### config.mk
export PLATFORM = asap7
export DESIGN_NAME = qk_score_engine
export DESIGN_NICKNAME = d
export VERILOG_FILES = /design/src/rtl/qk_pkg.sv /design/src/rtl/qk_mac_lanes.sv /design/src/rtl/qk_score_engine.sv
export SDC_FILE = /design/constraint.sdc
export NUM_CORES = 1
export LEC_CHECK = 0
export ABC_AREA = 1
export BUFFER_PORTS_ARGS = -buffer_cell BUFx2_ASAP7_75t_R
export CELL_PAD_IN_SITES_DETAIL_PLACEMENT = 1
export CELL_PAD_IN_SITES_GLOBAL_PLACEMENT = 1
export CORE_UTILIZATION = 43
export CORNER = BC
export DETAILED_ROUTE_END_ITERATION = 8
export PLACE_DENSITY = 0.75
export SYNTH_ARGS = -nofsm -noshare
export SYNTH_HDL_FRONTEND = slang
export SYNTH_SLANG_ARGS = --single-unit
### constraint.sdc
# times in ps, capacitances in fF
create_clock -name clk -period 450 [get_ports clk]
set_input_delay 22.5 -clock clk [delete_from_list [all_inputs] [get_ports clk]]
set_output_delay 22.5 -clock clk [all_outputs]
set_load 1 [all_outputs]
### src/rtl/qk_pkg.sv
// Shared state encoding and width helper for the streaming QK score engine.
package qk_pkg;

   typedef enum logic [2:0] {
      IDLE     = 3'd0,
      WAIT_ROW = 3'd1,
      MAC      = 3'd2,
      EMIT     = 3'd3,
      DONE     = 3'd4
   } qk_state_e;

   // Full-precision width: one DW x DW product plus one carry bit per doubling of terms.
   function automatic int acc_width(input int dw, input int head_dim);
      return 2 * dw + $clog2(head_dim);
   endfunction

endpackage

### src/rtl/qk_mac_lanes.sv
// Combinational LANES-wide signed multiply and reduction, sign-extended to ACC_W.
module qk_mac_lanes
   import qk_pkg::*;
#(
   parameter int DW    = 4,
   parameter int LANES = 1,
   parameter int ACC_W = 10
)(
   input  logic [LANES*DW-1:0]     q_i,
   input  logic [LANES*DW-1:0]     k_i,
   output logic signed [ACC_W-1:0] psum_o
);

   logic signed [DW-1:0]   q_e;
   logic signed [DW-1:0]   k_e;
   logic signed [2*DW-1:0] prod;

   // NOTE: every variable assigned in this block gets a default first, so no path leaves a latch.
   always_comb begin
      psum_o = '0;
      q_e    = '0;
      k_e    = '0;
      prod   = '0;
      for (int l = 0; l < LANES; l++) begin
         q_e    = q_i[l*DW +: DW];
         k_e    = k_i[l*DW +: DW];
         prod   = (2*DW)'(q_e) * (2*DW)'(k_e);
         psum_o = psum_o + ACC_W'(prod);
      end
   end

endmodule

### src/rtl/qk_score_engine.sv
// Streaming QK dot-product engine: latch one query, score SEQ_LEN key rows.
// Optional `define QK_SCALE_SHIFT_EN adds SCALE_SHIFT round-half-up scaling of each score.
module qk_score_engine
   import qk_pkg::*;
#(
   parameter int HEAD_DIM = 4,
   parameter int SEQ_LEN  = 3,
   parameter int DW       = 4,
   parameter int LANES    = 1,
`ifdef QK_SCALE_SHIFT_EN
   parameter int SCALE_SHIFT = 1,
`endif
   localparam int ACC_W = acc_width(DW, HEAD_DIM),
   localparam int IDX_W = $clog2(SEQ_LEN) + 1
)(
   input  logic                   clk,
   input  logic                   rst_n,
   input  logic                   start,
   input  logic [HEAD_DIM*DW-1:0] q_vec,
   input  logic                   k_valid,
   output logic                   k_ready,
   input  logic [HEAD_DIM*DW-1:0] k_row,
   output logic                   s_valid,
   input  logic                   s_ready,
   output logic [ACC_W-1:0]       score,
   output logic [IDX_W-1:0]       s_idx,
   output logic                   busy,
   output logic                   done
);

   localparam int BEATS  = HEAD_DIM / LANES;
   localparam int BEAT_W = (BEATS > 1) ? $clog2(BEATS) : 1;
   localparam int GW     = LANES * DW;

   if ((HEAD_DIM % LANES) != 0) begin : g_bad_lanes
      $error("qk_score_engine: HEAD_DIM must be a multiple of LANES");
   end
   if (SEQ_LEN < 1) begin : g_bad_seq
      $error("qk_score_engine: SEQ_LEN must be at least 1");
   end

   qk_state_e               state_q, state_d;
   logic                    armed_q;
   logic [HEAD_DIM*DW-1:0]  q_q, q_d;
   logic [HEAD_DIM*DW-1:0]  k_q, k_d;
   logic signed [ACC_W-1:0] acc_q, acc_d;
   logic [BEAT_W-1:0]       beat_q, beat_d;
   logic [IDX_W-1:0]        row_q, row_d;
   logic signed [ACC_W-1:0] score_q, score_d;
   logic [IDX_W-1:0]        sidx_q, sidx_d;

   logic [GW-1:0]           q_lanes;
   logic [GW-1:0]           k_lanes;
   logic signed [ACC_W-1:0] psum;
   logic signed [ACC_W-1:0] acc_sum;
   logic signed [ACC_W-1:0] acc_final;

   assign q_lanes = q_q[beat_q*GW +: GW];
   assign k_lanes = k_q[beat_q*GW +: GW];

   qk_mac_lanes #(
      .DW    (DW),
      .LANES (LANES),
      .ACC_W (ACC_W)
   ) u_mac_lanes (
      .q_i    (q_lanes),
      .k_i    (k_lanes),
      .psum_o (psum)
   );

   assign acc_sum = acc_q + psum;

`ifdef QK_SCALE_SHIFT_EN
   localparam logic signed [ACC_W-1:0] ROUND_ADD = ACC_W'(1 << (SCALE_SHIFT - 1));
   assign acc_final = (acc_sum + ROUND_ADD) >>> SCALE_SHIFT;
`else
   assign acc_final = acc_sum;
`endif

   always_comb begin
      state_d = state_q;
      q_d     = q_q;
      k_d     = k_q;
      acc_d   = acc_q;
      beat_d  = beat_q;
      row_d   = row_q;
      score_d = score_q;
      sidx_d  = sidx_q;
      unique case (state_q)
         IDLE: begin
            if (start && armed_q) begin
               q_d     = q_vec;
               row_d   = '0;
               state_d = WAIT_ROW;
            end
         end
         WAIT_ROW: begin
            if (k_valid) begin
               k_d     = k_row;
               acc_d   = '0;
               beat_d  = '0;
               state_d = MAC;
            end
         end
         MAC: begin
            acc_d = acc_sum;
            if (beat_q == BEAT_W'(BEATS - 1)) begin
               score_d = acc_final;
               sidx_d  = row_q;
               state_d = EMIT;
            end else begin
               beat_d = beat_q + 1'b1;
            end
         end
         EMIT: begin
            if (s_ready) begin
               if (row_q == IDX_W'(SEQ_LEN - 1)) begin
                  state_d = DONE;
               end else begin
                  row_d   = row_q + 1'b1;
                  state_d = WAIT_ROW;
               end
            end
         end
         DONE:    state_d = IDLE;
         default: state_d = IDLE;
      endcase
   end

   // NOTE: sequential state uses non-blocking assignments so every register samples pre-edge values.
   always_ff @(posedge clk or negedge rst_n) begin
      if (!rst_n) begin
         state_q <= IDLE;
         armed_q <= 1'b0;
         q_q     <= '0;
         k_q     <= '0;
         acc_q   <= '0;
         beat_q  <= '0;
         row_q   <= '0;
         score_q <= '0;
         sidx_q  <= '0;
      end else begin
         state_q <= state_d;
         // Keeps a start coincident with reset release from being taken.
         armed_q <= 1'b1;
         q_q     <= q_d;
         k_q     <= k_d;
         acc_q   <= acc_d;
         beat_q  <= beat_d;
         row_q   <= row_d;
         score_q <= score_d;
         sidx_q  <= sidx_d;
      end
   end

   assign k_ready = (state_q == WAIT_ROW);
   assign s_valid = (state_q == EMIT);
   assign busy    = (state_q != IDLE);
   assign done    = (state_q == DONE);
   assign score   = score_q;
   assign s_idx   = sidx_q;

endmodule

==> out/results.ini <==
[detailed_routing]
route.detailed.drc = 0
via_count = 4413
viasPerCell = 6.00
drt-initial-drc-count = 117
postRouteAntennaNets = 0
wl_per_cell_um = 1.80
drtPass1Iterations = 3
wl_um = 1320

[synthesis]
ys_top_cells_by_count = NOR2x1 (74), DFFASRHQNx1 (64), INVx1 (63)
synthTopCellsByArea = DFFASRHQNx1 (39%), NOR2x1 (10%), AO21x1 (7.5%), FAx1 (4.6%), INVx1 (4.4%)
ys.flop_type = DFFASRHQNx1
syn_inst = 449
postSynth.asyncResetShare_pct = 100
synth_area_um2 = 62.0
syn-mean-instance-area_um2 = 0.138
yosysTopAreaCellShare_pct = 39.1
synth_most_common_cell = NOR2x1
ys_warn_count = 1
ys_seq_area_share_pct = 39.1
yosysTopAreaCell = DFFASRHQNx1
ys_ff_latch = 64
synth_cell_types = 38

[place]
io_buffers = 53
place_hpwl_um = 932
routabilityCongestion = 0.528
dpl_worst_slack_ps = -13.6

[hold_path]
hold_class = in -> async

[setup_path]
end_kind = flop
cp_data_arrival_time_ps = 477
start_kind = flop
required_ps = 481
criticalPathCategory = reg -> reg
crit_fanout = 15
startpoint = beat_q[0]
rr_worst_depth = 19
r2r-start = beat_q[0]

[timing]
relSlewSlack_pct = 16.8
fin_skew_ps = 2.95
layout_setup_ws_ps = 4.09
final_max_slew_viol_count = 0
worstMarginPinSlew_ps = 266
min_period_ps = 446
finalHoldViolCount = 0
setup_viol = 0
fmax_ghz = 2.24
rsz0062_at_grt = yes
tns_ps = 0
timing.hold.ws_ps = 5.48
min_period_over_period_pct = 99.1

[final_layout]
regArea_um2 = 24.3
layout.nets = 693
syn_to_final_growth_pct = 25.5
nFillCells = 1055
antenna_cells = 0
multi_input_area_um2 = 33.0
drive_gt1_share_pct = 34.9

[die]
fp.dieH_um = 14.0
start_util_pct = 43.8
die_w_um = 14.0
io_pins = 54
core-area_um2 = 142
die_area_um2 = 196
rows = 44

[cts]
cts_tree = built
clk_latency_ps = 47
cts_root_buffer = BUFx4
cts.sinks = 64
htree_levels = 3
numCtsBuffers = 9
clockBufferDepth = 2
clk_pin_slew_ps = 16

[grt]
grt_max_degree = 65
grt-ovfl-total = 0
grt_pass1_wl_um = 2180
grt_usage_pct = 8.78
grt_pass1_vias = 4537

[flow_run]
max_cap_viol_count = 0

[run_status]
status = finished clean

state kept, by name (all words and copies together) (netlist names):
| register | flops |
|---|---|
| row_q | 3 |
| armed_q | 1 |
| state_q | 3 |
| q_q | 16 |
| k_q | 16 |
| s_idx | 3 |
| acc_q | 10 |
| beat_q | 2 |
| score | 10 |
layer usage:
metal	up-vias	GRT usage (%)	routed length [µm]
M1	1711	-	-
M2	2496	18.5	487
M3	158	18.7	716
M4	48	2.79	68
M5	0	2.72	49
M6	0	0	0
M7	-	0	0
layout by cell type, fill, tap and decap left out, drive strengths merged, types with 8 or more instances in the layout:
| cell | n |
|---|---|
| OAI21 | 19 |
| NAND2 | 29 |
| DFFASRHQN | 64 |
| INV | 66 |
| XOR2 | 19 |
| AND3 | 17 |
| AOI21 | 8 |
| AO21 | 53 |
| AND2 | 19 |
| FA | 14 |
| NOR2 | 83 |
| OA21 | 10 |
| TIEHI | 65 |
| BUF | 149 |
timing repair:
action	in CTS	in global routing
cloned	0	0
pin swaps	7	8
hold endpoints to repair	32	0
gates resized for setup	1	6
setup buffers	4	7
setup endpoints to repair	4	5
hold buffers	61	0
worst max-delay path, stage by stage, from the launching register on:
cell         delay (ps)
DFFASRHQNx1          47
BUFx6f               19
INVx8                11
BUFx3                17
NOR2x2                9
NOR2x1               14
NOR2x2               13
NAND2x2              13
BUFx3                25
XOR2x2               31
FAx1                 45
FAx1                 49
OR2x2                26
AND3x1               13
AO221x1              24
NAND2x1              11
AND2x2               16
OAI21x1               9
XOR2x1               22
OAI21x1              10
final timing paths:
kind / slack (ps) / end
setup / recovery: 4 / acc_q[9]
hold / removal: 5 / k_q[9]
setup reg to reg: 4 / acc_q[9]
hold reg to reg: 46 / acc_q[3]
max in group asynchronous: 378 / acc_q[8]
min in group clk: 9 / q_q[5]
metrics by stage:
step                cell area [µm²]  cells  util (%)
global route                   77.8    735      54.9
finish                         77.8    735      54.9
floorplan                      64.9    513         -
detailed placement             70.1    647      49.5
global placement               70.1    647      49.5
CTS                            76.9    728      54.3
layout make-up:
class                           instances  area share (%)
Inverter                               65            3.86
Timing Repair Buffer                  134            13.2
Sequential cell                        64            31.2
Tie cell                               65            3.65
Clock buffer                           15            2.42
Multi-Input combinational cell        303            42.3
Clock inverter                          1          0.0937
Tap cell                               88            3.30
kinds of logic (layout without fill, tap and decap cells):
| logic type | after synthesis | in the layout | synth area share, % |
|---|---|---|---|
| buffers and inverters | 81 | 215 | 7.99 |
| AO/OA/AOI/OAI | 108 | 108 | 18.0 |
| flip-flops | 64 | 64 | 39.1 |
| other | 1 | 65 | 0.0705 |
| XOR/XNOR | 23 | 23 | 6.04 |
| adder cells (fa/ha/maj) | 14 | 14 | 4.61 |
| AND/OR/NAND/NOR | 158 | 158 | 24.1 |
Power is left out: the tool's default activity adds up to more than one toggle a clock period on the data nets, which glitch-free logic cannot reach.
